File: src/rtl/user_io_pkg.sv
// Shared constants and the FIFO storage word for the user-side IO event capture block.
package user_io_pkg;

    localparam int USER_IO_WIDTH      = 20;
    localparam int USER_IO_DEPTH      = 8;
    localparam int USER_IO_TS_WIDTH   = 12;
    localparam int USER_IO_DROP_WIDTH = 8;

    typedef struct packed {
        logic [USER_IO_WIDTH-1:0]    data;
        logic [USER_IO_TS_WIDTH-1:0] ts;
    } user_io_evt_t;

endpackage

File: src/rtl/user_io_evt_fifo.sv
// Synchronous FIFO, no fall-through: a push is visible at the head one cycle later.
// Push when full is refused unless a pop happens on the same edge; pop when empty is ignored.
module user_io_evt_fifo #(
    parameter int DEPTH = 8,
    parameter int W     = 32,
    localparam int AW   = $clog2(DEPTH)
) (
    input  logic          clk,
    input  logic          rst,
    input  logic          push,
    input  logic          pop,
    input  logic [W-1:0]  din,
    output logic [W-1:0]  dout,
    output logic          full,
    output logic          empty,
    output logic [AW:0]   level
);

    logic [W-1:0] mem_q [DEPTH];
    logic [W-1:0] mem_d [DEPTH];
    logic [AW:0]  wr_ptr_q, wr_ptr_d;
    logic [AW:0]  rd_ptr_q, rd_ptr_d;
    logic         do_push;
    logic         do_pop;

    // Extra pointer MSB distinguishes full from empty when the index bits match.
    assign empty = (wr_ptr_q == rd_ptr_q);
    assign full  = (wr_ptr_q[AW] != rd_ptr_q[AW]) &&
                   (wr_ptr_q[AW-1:0] == rd_ptr_q[AW-1:0]);
    assign level = wr_ptr_q - rd_ptr_q;
    assign dout  = empty ? '0 : mem_q[rd_ptr_q[AW-1:0]];

    assign do_pop  = pop && !empty;
    assign do_push = push && (!full || do_pop);

    always_comb begin
        mem_d    = mem_q;
        wr_ptr_d = wr_ptr_q;
        rd_ptr_d = rd_ptr_q;
        if (do_push) begin
            mem_d[wr_ptr_q[AW-1:0]] = din;
            wr_ptr_d                = wr_ptr_q + 1'b1;
        end
        if (do_pop) begin
            rd_ptr_d = rd_ptr_q + 1'b1;
        end
    end

    always_ff @(posedge clk) begin
        if (rst) begin
            wr_ptr_q <= '0;
            rd_ptr_q <= '0;
        end else begin
            wr_ptr_q <= wr_ptr_d;
            rd_ptr_q <= rd_ptr_d;
        end
    end

    always_ff @(posedge clk) begin
        mem_q <= mem_d;
    end

endmodule

File: src/rtl/user_io_event_capture.sv
// Records each change of the fabric word with a timestamp into a FIFO; USER_IO_CAPTURE_SYNC_EN adds a 2-flop input synchronizer.
// Push two edges after fab_in changes (four with the synchronizer); full FIFO without a pop drops and counts the event.
module user_io_event_capture
    import user_io_pkg::*;
#(
    parameter int WIDTH      = USER_IO_WIDTH,
    parameter int DEPTH      = USER_IO_DEPTH,
    parameter int TS_WIDTH   = USER_IO_TS_WIDTH,
    parameter int DROP_WIDTH = USER_IO_DROP_WIDTH,
    localparam int LW        = $clog2(DEPTH) + 1
) (
    input  logic                  UserCLK,
    input  logic                  rst,
    input  logic [WIDTH-1:0]      fab_in,
    input  logic                  enable,
    output logic                  evt_valid,
    input  logic                  evt_ready,
    output logic [WIDTH-1:0]      evt_data,
    output logic [TS_WIDTH-1:0]   evt_ts,
    output logic                  overflow,
    input  logic                  clr_ovf,
    output logic [DROP_WIDTH-1:0] drop_cnt,
    output logic [LW-1:0]         fifo_level
);

    logic [TS_WIDTH-1:0]   ts_q, ts_d;
    logic [WIDTH-1:0]      samp_q, samp_d;
    logic [WIDTH-1:0]      prev_q, prev_d;
    logic                  overflow_q, overflow_d;
    logic [DROP_WIDTH-1:0] drop_cnt_q, drop_cnt_d;
`ifdef USER_IO_CAPTURE_SYNC_EN
    logic [WIDTH-1:0]      sync1_q, sync1_d;
    logic [WIDTH-1:0]      sync2_q, sync2_d;
`endif

    logic         chg;
    logic         pop;
    logic         drop;
    logic         fifo_full;
    logic         fifo_empty;
    user_io_evt_t push_evt;
    user_io_evt_t head_evt;

    always_comb begin
        chg  = enable && (samp_q != prev_q);
        pop  = !fifo_empty && evt_ready;
        drop = chg && fifo_full && !pop;

        push_evt.data = samp_q;
        push_evt.ts   = ts_q;

        ts_d   = ts_q + 1'b1;
        prev_d = samp_q;
`ifdef USER_IO_CAPTURE_SYNC_EN
        sync1_d = fab_in;
        sync2_d = sync1_q;
        samp_d  = sync2_q;
`else
        samp_d  = fab_in;
`endif

        // A drop in the same cycle as a clear leaves a fresh count of one.
        overflow_d = overflow_q;
        drop_cnt_d = drop_cnt_q;
        if (drop) begin
            overflow_d = 1'b1;
            if (clr_ovf) begin
                drop_cnt_d = DROP_WIDTH'(1);
            end else if (drop_cnt_q != '1) begin
                drop_cnt_d = drop_cnt_q + 1'b1;
            end
        end else if (clr_ovf) begin
            overflow_d = 1'b0;
            drop_cnt_d = '0;
        end
    end

    always_ff @(posedge UserCLK) begin
        if (rst) begin
            ts_q       <= '0;
            samp_q     <= '0;
            prev_q     <= '0;
            overflow_q <= 1'b0;
            drop_cnt_q <= '0;
`ifdef USER_IO_CAPTURE_SYNC_EN
            sync1_q    <= '0;
            sync2_q    <= '0;
`endif
        end else begin
            ts_q       <= ts_d;
            samp_q     <= samp_d;
            prev_q     <= prev_d;
            overflow_q <= overflow_d;
            drop_cnt_q <= drop_cnt_d;
`ifdef USER_IO_CAPTURE_SYNC_EN
            sync1_q    <= sync1_d;
            sync2_q    <= sync2_d;
`endif
        end
    end

    user_io_evt_fifo #(
        .DEPTH (DEPTH),
        .W     ($bits(user_io_evt_t))
    ) u_fifo (
        .clk   (UserCLK),
        .rst   (rst),
        .push  (chg),
        .pop   (pop),
        .din   (push_evt),
        .dout  (head_evt),
        .full  (fifo_full),
        .empty (fifo_empty),
        .level (fifo_level)
    );

    assign evt_valid = !fifo_empty;
    assign evt_data  = head_evt.data;
    assign evt_ts    = head_evt.ts;
    assign overflow  = overflow_q;
    assign drop_cnt  = drop_cnt_q;

endmodule

File: config.mk
export PLATFORM = ihp-sg13g2
export DESIGN_NAME = user_io_event_capture
export DESIGN_NICKNAME = d
export VERILOG_FILES = /design/src/rtl/user_io_pkg.sv /design/src/rtl/user_io_evt_fifo.sv /design/src/rtl/user_io_event_capture.sv
export SDC_FILE = /design/constraint.sdc
export NUM_CORES = 1
export LEC_CHECK = 0
export ABC_AREA = 1
export BUFFER_PORTS_ARGS = -buffer_cell sg13g2_buf_2
export CORE_ASPECT_RATIO = 1.25
export CORE_MARGIN = 20
export CORE_UTILIZATION = 64
export DETAILED_ROUTE_END_ITERATION = 8
export GPL_TIMING_DRIVEN = 0
export PLACE_DENSITY = 0.86
export SETUP_SLACK_MARGIN = 0.15
export SYNTH_ARGS = -nofsm -noshare
export SYNTH_HDL_FRONTEND = slang
export SYNTH_SLANG_ARGS = --single-unit
File: constraint.sdc
create_clock -name UserCLK -period 2.3 [get_ports UserCLK]
set_clock_uncertainty 0.1 [all_clocks]
set_input_delay 0.115 -clock UserCLK [delete_from_list [all_inputs] [get_ports UserCLK]]
set_output_delay 0.115 -clock UserCLK [all_outputs]
set_load 0.03 [all_outputs]
==> results.txt, run 1 <==
----------------------------------------------------
[Global route]
  Largest net degree at the start of global routing ... 11
  Wire length of the first global-routing pass ... 112,000 um
  Antenna violations before repair ... 0
  Total congestion overflow ... 0
  Overall routing resource usage ... 16.8%
  Vias in the first global route ... 13,247

[Place]
  Instance count after placement with tap cells included ... 2,033
  Number of input and output port buffers inserted ... 69
  Gp weighted congestion ... 0.493
  Post-DP HPWL ... 57,400 um

[STA]
  Setup repair after global routing missed its margin ... true
  Tightest Pin Transition ... 353 ps
  Pins over their fanout limit ... 0
  Final Slew Violations ... 0
  Total Negative Setup Slacks ... 0 ps
  Maximum clock frequency ... 467 MHz
  Minimum clock period after layout ... 2140 ps
  Crit share post-route ... 93.1%
  Final setup violation count ... 0
  Final Hold Violating Endpoints ... 0
  Headroom to the max-slew limit ... 85.9%

[Worst setup path]
  Maximum fanout along the worst path ... 8
  Setup slack, reg-to-reg ... 230 ps
  Endpoint arrival time on the critical path ... 1930 ps
  Worst setup path class ... flip-flop to output pin
  Kind of end point of the critical path ... output pin
  Reg2reg start ... prev_d[1]
  Worst Path Required ... 2090 ps
  Standard cell with the maximum stage delay on the critical path ... sg13g2_a221oi_1
  Crit path cell chain ... inv_2 > buf_4 > buf_4 > buf_1 > buf_4 > a221oi_1 > a221oi_1 > buf_2
  Launching element of the worst setup path ... u_fifo.rd_ptr_q[1]
  CP max stage delay ... 290 ps
  Reg-to-reg endpoint ... u_fifo.mem_q[90]
  Cell occurring most often along the worst timing path ... sg13g2_buf_4
  Depth of the worst register-to-register path ... 15
  CP startpoint kind ... flip-flop

[Floorplan]
  Die Y ... 272 um
  Io pins ... 71
  Initial Util ... 65.8%
  Horiz. Die Dim ... 226 um
  Number of core rows ... 60
  Overall die area ... 61,500 um2
  Core footprint ... 42,000 um2
  Tapcell Cnt ... 0

[Route]
  Routed vias ... 14,194
  DR iter-0 viols ... 1,731
  Antenna Violating Nets Remaining ... 0
  Post-route DRC ... 0
  Post-DR vias/cell ... 6.70
  Detailed-router iteration count before antenna repair ... 5
  WL final ... 80,000 um
  Average detailed-routed wire length per instance ... 37.7 um

[Logic synthesis]
  Dominant combinational cell family by area after synthesis ... simple AND/OR/NAND/NOR gates
  Seq cells post-synth ... 325
  Cells taking the most area after synthesis ... sg13g2_dfrbpq_1 (58%), sg13g2_o21ai_1 (9.2%), sg13g2_nand2_1 (7.4%)
  Post-Syn Instances ... 1,510
  XOR/XNOR share of the synthesized area ... 1.58%
  Most common library cells after synthesis ... sg13g2_dfrbpq_1 (325), sg13g2_nand2_1 (281), sg13g2_o21ai_1 (281)
  Top-count cell post-synth ... sg13g2_dfrbpq_1
  Portion of netlist area occupied by mux cells ... 2.56%
  Average cell area after synthesis ... 18.3 um2
  Number of distinct library cell variants in the gate-level netlist after synthesis ... 31
  Synth Warn # ... 1
  Post-synthesis instance area ... 27,600 um2
  Dominant register cell in the synthesized netlist ... sg13g2_dfrbpq_1
  Part of the Yosys area used for sequential elements ... 57.6%
  Fraction of synthesized cell area taken by the top area cell type ... 57.6%
  Compound-gate portion of the synthesized area ... 14.2%
  Synthesized-area fraction occupied by and/or/nand/nor cells ... 15.6%
  Most area-hungry cell type in the Yosys netlist ... sg13g2_dfrbpq_1

[Power and ir drop]
  Post-route total power ... 14.7 mW
  Static leakage ... 736 nW
  Power density cells ... 418 nW/um2
  Worst ir drop on vdd ... 6.26 mV

[Cells and area]
  Total area of sequential cells ... 15,900 um2
  Non-filler cells, final ... 2,120
  Area used by multi-input combinational logic ... 9460 um2
  Area growth from synthesis to layout ... 27.1%
  Share of final-layout standard cells stronger than drive strength 1 ... 16.0%
  Filler Cell Count ... 1,357
  # diodes ... 0
  Share of the core filled with cells ... 83.6%
  Number of nets in the finished design ... 2,139

[Worst hold path]
  Number of cells on the worst hold path ... 4
  Hold Crit Start ... rst
  Type of the tightest min-delay check ... input pin to flip-flop
  Worst Hold Path EP ... ts_q[10]

[Clocking]
  CTS sink cnt ... 325
  H-tree depth ... 3
  Maximum root-to-sink buffer count ... 3
  CTS buffer count ... 50
  Latest clock arrival within the worst-skew pair ... 320 ps
  TritonCTS clock tree ... built
  Clock edge transition at the registers on the reported setup and hold paths ... 30 ps
  Root buffer cell ... sg13g2_buf_8

[Job]
  Maxcap violations ... 0

[Run status]
  Run status ... completed

----------------------------------------------------
[sequential cells by signal, indices dropped and copies added (netlist names)]
name / count
u_fifo.mem_q: 256
prev_d: 20
prev_q: 20
ts_q: 12
drop_cnt: 8
u_fifo.rd_ptr_q: 4
u_fifo.wr_ptr_q: 4
overflow: 1
[report_power, final]
| part | switching [mW] | internal [mW] |
|---|---|---|
| Combinational | 0.828 | 0.507 |
| Clock | 1.72 | 3.33 |
| Sequential | 0.137 | 8.15 |
| Total | 2.69 | 12.0 |
[kinds of logic after synthesis]
family	after synthesis
AOI/OAI and AO/OA	397
DFF	325
muxes	39
and+or+nand+nor	532
xor gates and xnor gates	30
buffers and inverters	186
other	1
[metal layers]
layer | GRT usage, % | wire length, um | up-vias
Metal5 | 0.0843 | 482 | -
Metal4 | 6.77 | 14400 | 81
Metal3 | 22.1 | 29700 | 1326
Metal2 | 41.1 | 35400 | 6518
Metal1 | - | - | 6269
[stage by stage]
| step | instance area, um2 | setup WS, ps | hold slack, ps |
|---|---|---|---|
| after floorplan | 30000 | 875 | 73.7 |
| after global placement | 30600 | 174 | 158 |
| after CTS | 34800 | 132 | 9.87 |
| after global routing | 35100 | 118 | 49.0 |
| final | 35100 | 158 | 32.3 |
| after detailed placement | 31600 | -383 | 167 |
[worst max path at each step]
stage / slack [ps] / cells after the start / endpoint
floorplan: 870 / 10 / evt_data[1]
global placement: 170 / 7 / evt_data[10]
detailed placement: -380 / 10 / evt_data[11]
CTS: 130 / 10 / evt_data[12]
global route: 120 / 16 / u_fifo.mem_q[17]
finish: 160 / 8 / evt_data[14]
[worst max-delay path: cells and delay by family (launching register included)]
family                 cells  cell delay (ps)
AO/OA/AOI/OAI              2              400
buffers and inverters      6              980
flip-flops                 1              210
[timing repair]
item                                   CTS  global route
setup buffers                            0             5
gates resized for setup                118            74
gates cloned                             0             0
hold buffers                            23             0
setup endpoints to repair              258           234
pin swaps                                7             9
endpoints found under the hold margin   31             0
[layout by cell type, fill, tap and decap left out, types with 2 or more instances in the layout]
master and count:
sg13g2_nand2b_1 4, sg13g2_a21o_1 22, sg13g2_buf_8 62, sg13g2_nand2_1 279, sg13g2_inv_2 7, sg13g2_nor4_2 2
sg13g2_xor2_1 8, sg13g2_nor2b_1 74, sg13g2_buf_16 60, sg13g2_nand2_2 12, sg13g2_and2_1 3, sg13g2_a21oi_1 42
sg13g2_nor4_1 16, sg13g2_a22oi_1 8, sg13g2_a221oi_1 44, sg13g2_buf_4 42, sg13g2_o21ai_1 281, sg13g2_xnor2_1 22
sg13g2_nor2_2 5, sg13g2_dfrbpq_1 324, sg13g2_nor3_1 38, sg13g2_nand3_1 26, sg13g2_mux2_1 39, sg13g2_tiehi 325
sg13g2_inv_4 7, sg13g2_nor2_1 60, sg13g2_buf_2 130, sg13g2_buf_1 78, sg13g2_nor3_2 11, sg13g2_dlygate4sd3_1 23
sg13g2_inv_1 63
[final cells by class]
cell class              instances  area share, %
multi-input cells             998           26.9
flip-flops and latches        325           45.3
inverters                      77           1.34
plain buffers                 109           5.70
tie cells                     325           6.71
repair buffers                228           7.12
clock buffers                  58           6.87
(Power assumes the default switching activity.)
==> inputs of run 2 (changes only) <==
- RECOVER_POWER: not set -> 25
==> results.txt, run 2 (synthesis results as in run 1) <==
----------------------------------------------------
[Floorplan]
  Number of core rows ... 60 (unchanged)
  Die Y ... 272 um (unchanged)
  Tapcell Cnt ... 0 (unchanged)
  Overall die area ... 61,500 um2 (unchanged)
  Io pins ... 71 (unchanged)
  Core footprint ... 42,000 um2 (unchanged)
  Horiz. Die Dim ... 226 um (unchanged)
  Initial Util ... 65.8% (unchanged)

[Place]
  Placed inst area ... 31,600 um2 (unchanged)
  Post-DP HPWL ... 57,400 um (unchanged)
  Gp weighted congestion ... 0.493 (unchanged)
  Worst slack at placement ... -383 ps (unchanged)
  Number of input and output port buffers inserted ... 69 (unchanged)
  Instance count after placement with tap cells included ... 2,033 (unchanged)

[STA]
  Final Slew Violations ... 0 (unchanged)
  Tightest Pin Transition ... 357 ps (+4.19 ps)
  Hold slack final ... 29.7 ps (-2.60 ps)
  Headroom to the max-slew limit ... 85.8% (-0.17 points)
  Maximum clock frequency ... 460 MHz (-1.4%)
  Pins over their fanout limit ... 0 (unchanged)
  Worst Slack Setup Final ... 127 ps (-30.2 ps)
  Final setup violation count ... 0 (unchanged)
  Final Hold Violating Endpoints ... 0 (unchanged)
  Crit share post-route ... 94.5% (+1.3 points)
  Minimum clock period after layout ... 2170 ps (+30.2 ps)
  Total Negative Setup Slacks ... 0 ps (unchanged)
  Setup repair after global routing missed its margin ... true

[Route]
  Metal2 wire length ... 35,800 um (+1.1%)
  Routed vias ... 14,202 (+0.056%)
  Detailed-router iteration count before antenna repair ... 5 (unchanged)
  WL final ... 80,100 um (about the same)
  Post-DR vias/cell ... 6.70 (about the same)
  Post-route DRC ... 0 (unchanged)
  Antenna Violating Nets Remaining ... 0 (unchanged)
  DR iter-0 viols ... 1,706 (-1.4%)
  Routed wire length on Metal4 ... 14,100 um (-2.4%)
  Average detailed-routed wire length per instance ... 37.8 um (about the same)
  Routed Metal3 length ... 29,700 um (about the same)

[Cells and area]
  Register with the highest flop count ... u_fifo.mem_q
  Most frequent standard cell in the layout excluding fill and tap cells ... sg13g2_tiehi
  Area growth from synthesis to layout ... 26.9%
  Final non-filler cell area ... 35,100 um2 (-0.19%)
  Filler Cell Count ... 1,369 (+0.88%)
  Commonest non-fill, non-tap cells in the layout ... sg13g2_tiehi (325), sg13g2_dfrbpq_1 (324), sg13g2_nand2_1 (282), sg13g2_o21ai_1 (281), sg13g2_buf_2 (115)
  Share of the core filled with cells ... 83.4% (-0.16 points)
  Total area of sequential cells ... 15,900 um2 (unchanged)
  Share of final-layout standard cells stronger than drive strength 1 ... 14.9% (-1.1 points)
  # diodes ... 0 (unchanged)
  Largest register FFs ... 256 (unchanged)
  Non-filler cells, final ... 2,120 (unchanged)
  Number of nets in the finished design ... 2,139 (unchanged)
  Area used by multi-input combinational logic ... 9430 um2 (-0.31%)

[Clocking]
  Clock edge transition at the registers on the reported setup and hold paths ... 30 ps (about the same)
  Maximum root-to-sink buffer count ... 3 (unchanged)
  TritonCTS clock tree ... built
  Root buffer cell ... sg13g2_buf_8
  CTS buffer count ... 50 (unchanged)
  H-tree depth ... 3 (unchanged)
  CTS sink cnt ... 325 (unchanged)
  Latest clock arrival within the worst-skew pair ... 320 ps (about the same)

[Global route]
  Total congestion overflow ... 0 (unchanged)
  Vias in the first global route ... 13,247 (unchanged)
  Wire length of the first global-routing pass ... 112,000 um (unchanged)
  Antenna violations before repair ... 0 (unchanged)
  Largest net degree at the start of global routing ... 11 (unchanged)
  Overall routing resource usage ... 16.8% (unchanged)

[Power and ir drop]
  Post-route total power ... 14.7 mW (about the same)
  Power density cells ... 419 nW/um2 (+0.17%)
  Worst ir drop on vdd ... 6.26 mV (about the same)
  Static leakage ... 737 nW (+0.12%)

[Worst hold path]
  Worst Hold Path EP ... ts_q[10]
  Hold Crit Start ... rst
  Number of cells on the worst hold path ... 4 (unchanged)
  Type of the tightest min-delay check ... input pin to flip-flop

[Job]
  Maxcap violations ... 0 (unchanged)

[Worst setup path]
  Setup slack, reg-to-reg ... 130 ps (-100 ps)
  Depth of the worst register-to-register path ... 14 (-1)
  CP startpoint kind ... flip-flop
  Standard cell with the maximum stage delay on the critical path ... sg13g2_dfrbpq_1
  Kind of end point of the critical path ... flip-flop
  Worst Path Required ... 2360 ps (+270 ps)
  Crit path cell chain ... inv_4 > buf_1 > a22oi_1 > nand3_1 > nor2_1 > nand2_2 > nand2_2 > nor2_2 > nand3_1 > buf_4 > buf_4 > buf_8 > buf_2 > o21ai_1
  Reg2reg start ... prev_d[3]
  Worst setup path class ... flip-flop to flip-flop
  Reg-to-reg endpoint ... u_fifo.mem_q[80]
  Endpoint arrival time on the critical path ... 2240 ps (+310 ps)
  CP max stage delay ... 200 ps (-90 ps)
  Maximum fanout along the worst path ... 8 (unchanged)
  Launching element of the worst setup path ... prev_d[3]

[Run status]
  Run status ... completed

----------------------------------------------------
==> run 2: cell type report <==
type / instances / area share (%)
Sequential cell: 325 / 45.4
Multi-Input combinational cell: 998 / 26.9
Timing Repair Buffer: 228 / 7.05
Clock buffer: 58 / 6.88
Tie cell: 325 / 6.73
Buffer: 109 / 5.71
Inverter: 77 / 1.31
==> run 2: layer usage <==
layer | vias to the layer above | global-route usage, % | share of wire [%]
Metal5 | - | 0.0843 | 0.62
Metal4 | 75 | 6.77 | 18
Metal3 | 1305 | 22.1 | 37
Metal2 | 6553 | 41.1 | 45
Metal1 | 6269 | - | -
==> run 2: worst max-delay path by stage <==
| stage | to | slack [ps] | depth (start not counted) |
|---|---|---|---|
| 5_1_grt | u_fifo.mem_q[80] | 50 | 14 |
| 3_3_place_gp | evt_data[10] | 170 | 7 |
| 4_1_cts | evt_data[12] | 130 | 10 |
| 2_1_floorplan | evt_data[1] | 870 | 10 |
| 3_5_place_dp | evt_data[11] | -380 | 10 |
| 6_report | u_fifo.mem_q[80] | 130 | 14 |
==> run 2: power breakdown <==
group	internal (mW)	switching (mW)
sequential	8.15	0.136
clock	3.33	1.72
combinational	0.502	0.829
total	12.0	2.69
==> run 2: critical path, delay by kind of cell, from the launching register on <==
kind                   cells  cell delay [ps]
buffers and inverters      6              740
AND/OR/NAND/NOR            6              650
flip-flops                 1              200
AO/OA/AOI/OAI              2              320
==> run 2: repair_timing <==
action | in CTS | in global routing
endpoints found under the setup margin | 258 | 234
resized for setup | 118 | 74
hold buffers | 23 | 0
hold endpoints to repair | 31 | 0
setup buffers | 0 | 5
gates cloned | 0 | 0
pin swaps | 7 | 9
==> inputs of run 3 (changes only) <==
- CORE_ASPECT_RATIO: 1.25 -> not set
==> results.txt, run 3 (synthesis results as in run 1) <==
----------------------------------------------------
[Global route]
  Vias in the first global route ... 13,778 (+4.0%)
  Wire length of the first global-routing pass ... 116,000 um (+3.6%)
  Largest net degree at the start of global routing ... 9 (-2)
  Overall routing resource usage ... 17.2% (+0.48 points)
  Total congestion overflow ... 0 (unchanged)
  Antenna violations before repair ... 0 (unchanged)

[Power and ir drop]
  Static leakage ... 758 nW (+2.9%)
  Net Sw Frac ... 18.9% (+0.58 points)
  Fraction of power consumed by sequential logic ... 56.2% (-0.3 points)
  Cell Int Power ... 12.0 mW (about the same)
  Fraction of power consumed by the clock network ... 34.7% (+0.2 points)
  Worst ir drop on vdd ... 7.99 mV (+28%)
  Net Switching ... 2.79 mW (+3.8%)
  Power density cells ... 420 nW/um2 (+0.36%)
  Post-route total power ... 14.8 mW (+0.69%)
  Fraction of power consumed by combinational cells ... 9.1% (about the same)

[STA]
  Maximum clock frequency ... 453 MHz (-1.6%)
  Minimum clock period after layout ... 2210 ps (+35.4 ps)
  Pins over their fanout limit ... 0 (unchanged)
  Worst Slack Setup Final ... 92.1 ps (-35.4 ps)
  Final Hold Violating Endpoints ... 0 (unchanged)
  Final Slew Violations ... 0 (unchanged)
  Final setup violation count ... 0 (unchanged)
  Hold slack final ... 47.3 ps (+17.5 ps)
  Tightest Pin Transition ... 338 ps (-18.7 ps)
  Setup repair after global routing missed its margin ... true
  Crit share post-route ... 96.0% (+1.5 points)
  Headroom to the max-slew limit ... 86.5% (+0.74 points)

[Worst hold path]
  Number of cells on the worst hold path ... 4 (unchanged)
  Type of the tightest min-delay check ... input pin to flip-flop
  Hold Crit Start ... rst
  Worst Hold Path EP ... ts_q[10]

[Clocking]
  H-tree depth ... 3 (unchanged)
  Latest clock arrival within the worst-skew pair ... 330 ps (about the same)
  Clock edge transition at the registers on the reported setup and hold paths ... 30 ps (about the same)
  CTS sink cnt ... 325 (unchanged)
  CTS buffer count ... 50 (unchanged)
  Maximum root-to-sink buffer count ... 3 (unchanged)
  Root buffer cell ... sg13g2_buf_8
  TritonCTS clock tree ... built

[Worst setup path]
  Number of gates on the worst path with buffers counted ... 14 (unchanged)
  Reg-to-reg endpoint ... u_fifo.mem_q[251]
  Critical path buffer and inverter count ... 6 (unchanged)
  Crit path cell chain ... inv_4 > buf_1 > a22oi_1 > nand3_1 > nor2_2 > nand2_2 > nand2_2 > nor2_2 > nand3_1 > buf_8 > buf_4 > buf_16 > buf_2 > o21ai_1
  Setup slack, reg-to-reg ... 90 ps (-40 ps)
  Cell family contributing the most delay on the critical path ... buffers and inverters
  Maximum fanout along the worst path ... 8 (unchanged)
  Endpoint arrival time on the critical path ... 2280 ps (+40 ps)
  Standard cell with the maximum stage delay on the critical path ... sg13g2_dfrbpq_2
  CP startpoint kind ... flip-flop
  Kind of end point of the critical path ... flip-flop
  Worst Path Required ... 2370 ps (about the same)
  CP max stage delay ... 210 ps (about the same)
  Reg2reg start ... prev_d[3]
  Depth of the worst register-to-register path ... 14 (unchanged)
  Worst setup path class ... flip-flop to flip-flop

[Floorplan]
  Tapcell Cnt ... 0 (unchanged)
  Number of core rows ... 54 (-10%)
  Core footprint ... 42,300 um2 (+0.73%)
  Horiz. Die Dim ... 248 um (+9.7%)
  Die Y ... 248 um (-9.0%)
  Initial Util ... 65.3% (-0.47 points)
  Io pins ... 71 (unchanged)
  Overall die area ... 61,400 um2 (-0.17%)

[Place]
  Worst slack at placement ... -360 ps (+22.6 ps)
  Number of input and output port buffers inserted ... 69 (unchanged)
  Post-DP HPWL ... 55,900 um (-2.6%)
  Gp weighted congestion ... 0.501 (+1.6%)

[Cells and area]
  # diodes ... 0 (unchanged)
  Area growth from synthesis to layout ... 27.3%
  Share of the core filled with cells ... 83.1% (-0.33 points)
  Largest register FFs ... 256 (unchanged)
  Number of nets in the finished design ... 2,141 (+0.094%)
  Share of final-layout standard cells stronger than drive strength 1 ... 15.2% (+0.36 points)
  Commonest non-fill, non-tap cells in the layout ... sg13g2_tiehi (325), sg13g2_dfrbpq_1 (324), sg13g2_o21ai_1 (281), sg13g2_nand2_1 (279), sg13g2_buf_2 (111)
  Most frequent standard cell in the layout excluding fill and tap cells ... sg13g2_tiehi
  Register with the highest flop count ... u_fifo.mem_q

[Route]
  Routed wire length on Metal4 ... 14,600 um (+3.6%)
  Antenna Violating Nets Remaining ... 0 (unchanged)
  Detailed-router iteration count before antenna repair ... 5 (unchanged)
  DR iter-0 viols ... 2,016 (+18%)
  Post-DR vias/cell ... 7.03 (+5.0%)
  Post-route DRC ... 0 (unchanged)
  WL final ... 85,300 um (+6.5%)
  Average detailed-routed wire length per instance ... 40.2 um (+6.4%)
  Routed Metal3 length ... 34,300 um (+16%)
  Metal2 wire length ... 35,200 um (-1.8%)
  Routed vias ... 14,921 (+5.1%)

[Run status]
  Run status ... completed

[Job]
  Maxcap violations ... 0 (unchanged)

----------------------------------------------------
run 3: per-layer routing:
metal	vias up	share of wire [%]	GRT usage (%)
Metal3	1643	40	25.6
Metal2	6869	41	40.6
Metal4	135	17	4.36
Metal5	-	1.4	0.512
Metal1	6274	-	-
run 3: through the flow:
stage               setup TNS (ps)  area, um2  cells
floorplan                        0      30000   1834
global placement                 0      30600   1903
detailed placement          -43950      31600   2034
CTS                              0      34800   2116
global route                     0      35200   2122
finish                           0      35200   2122
run 3: layout make-up:
class / count / area [um2]
plain buffers: 109 / 1980
clock buffers: 58 / 2410
fillers: 1361 / 7150
inverters: 77 / 457
multi-input cells: 998 / 9440
flip-flops and latches: 325 / 15900
tie cells: 325 / 2360
repair buffers: 230 / 2610
run 3: worst max path at each step:
stage                        from                end  slack [ps]
6_report                prev_d[3]  u_fifo.mem_q[251]          90
3_3_place_gp   u_fifo.rd_ptr_q[0]       evt_data[12]         270
5_1_grt        u_fifo.rd_ptr_q[0]       evt_data[14]           1
3_5_place_dp            prev_d[1]  u_fifo.mem_q[121]        -360
4_1_cts        u_fifo.rd_ptr_q[0]       evt_data[15]         150
2_1_floorplan  u_fifo.wr_ptr_q[1]        evt_data[1]         870
run 3: worst register-to-register path: stages, from the launching register on:
cell and delay (ps):
sg13g2_dfrbpq_2 210, sg13g2_inv_4 40, sg13g2_buf_1 210, sg13g2_a22oi_1 170, sg13g2_nand3_1 90, sg13g2_nor2_2 60, sg13g2_nand2_2 80, sg13g2_nand2_2 120
sg13g2_nor2_2 170, sg13g2_nand3_1 140, sg13g2_buf_8 120, sg13g2_buf_4 140, sg13g2_buf_16 110, sg13g2_buf_2 150, sg13g2_o21ai_1 160
run 3: power by group through the flow:
stage	sequential, mW	combinational [mW]	clock, mW
after floorplan	8.29	0.728	0
after global placement	8.32	1.03	0
after global routing	8.32	1.42	5.25
after CTS	8.28	1.21	5.01
final	8.30	1.34	5.13
after detailed placement	8.33	1.13	0
run 3: what timing repair did:
action	4_1_cts	5_1_grt
hold buffers	24	0
pin swaps	5	13
gates resized for setup	124	81
endpoints found under the setup margin	278	263
setup buffers	0	6
endpoints found under the hold margin	28	0
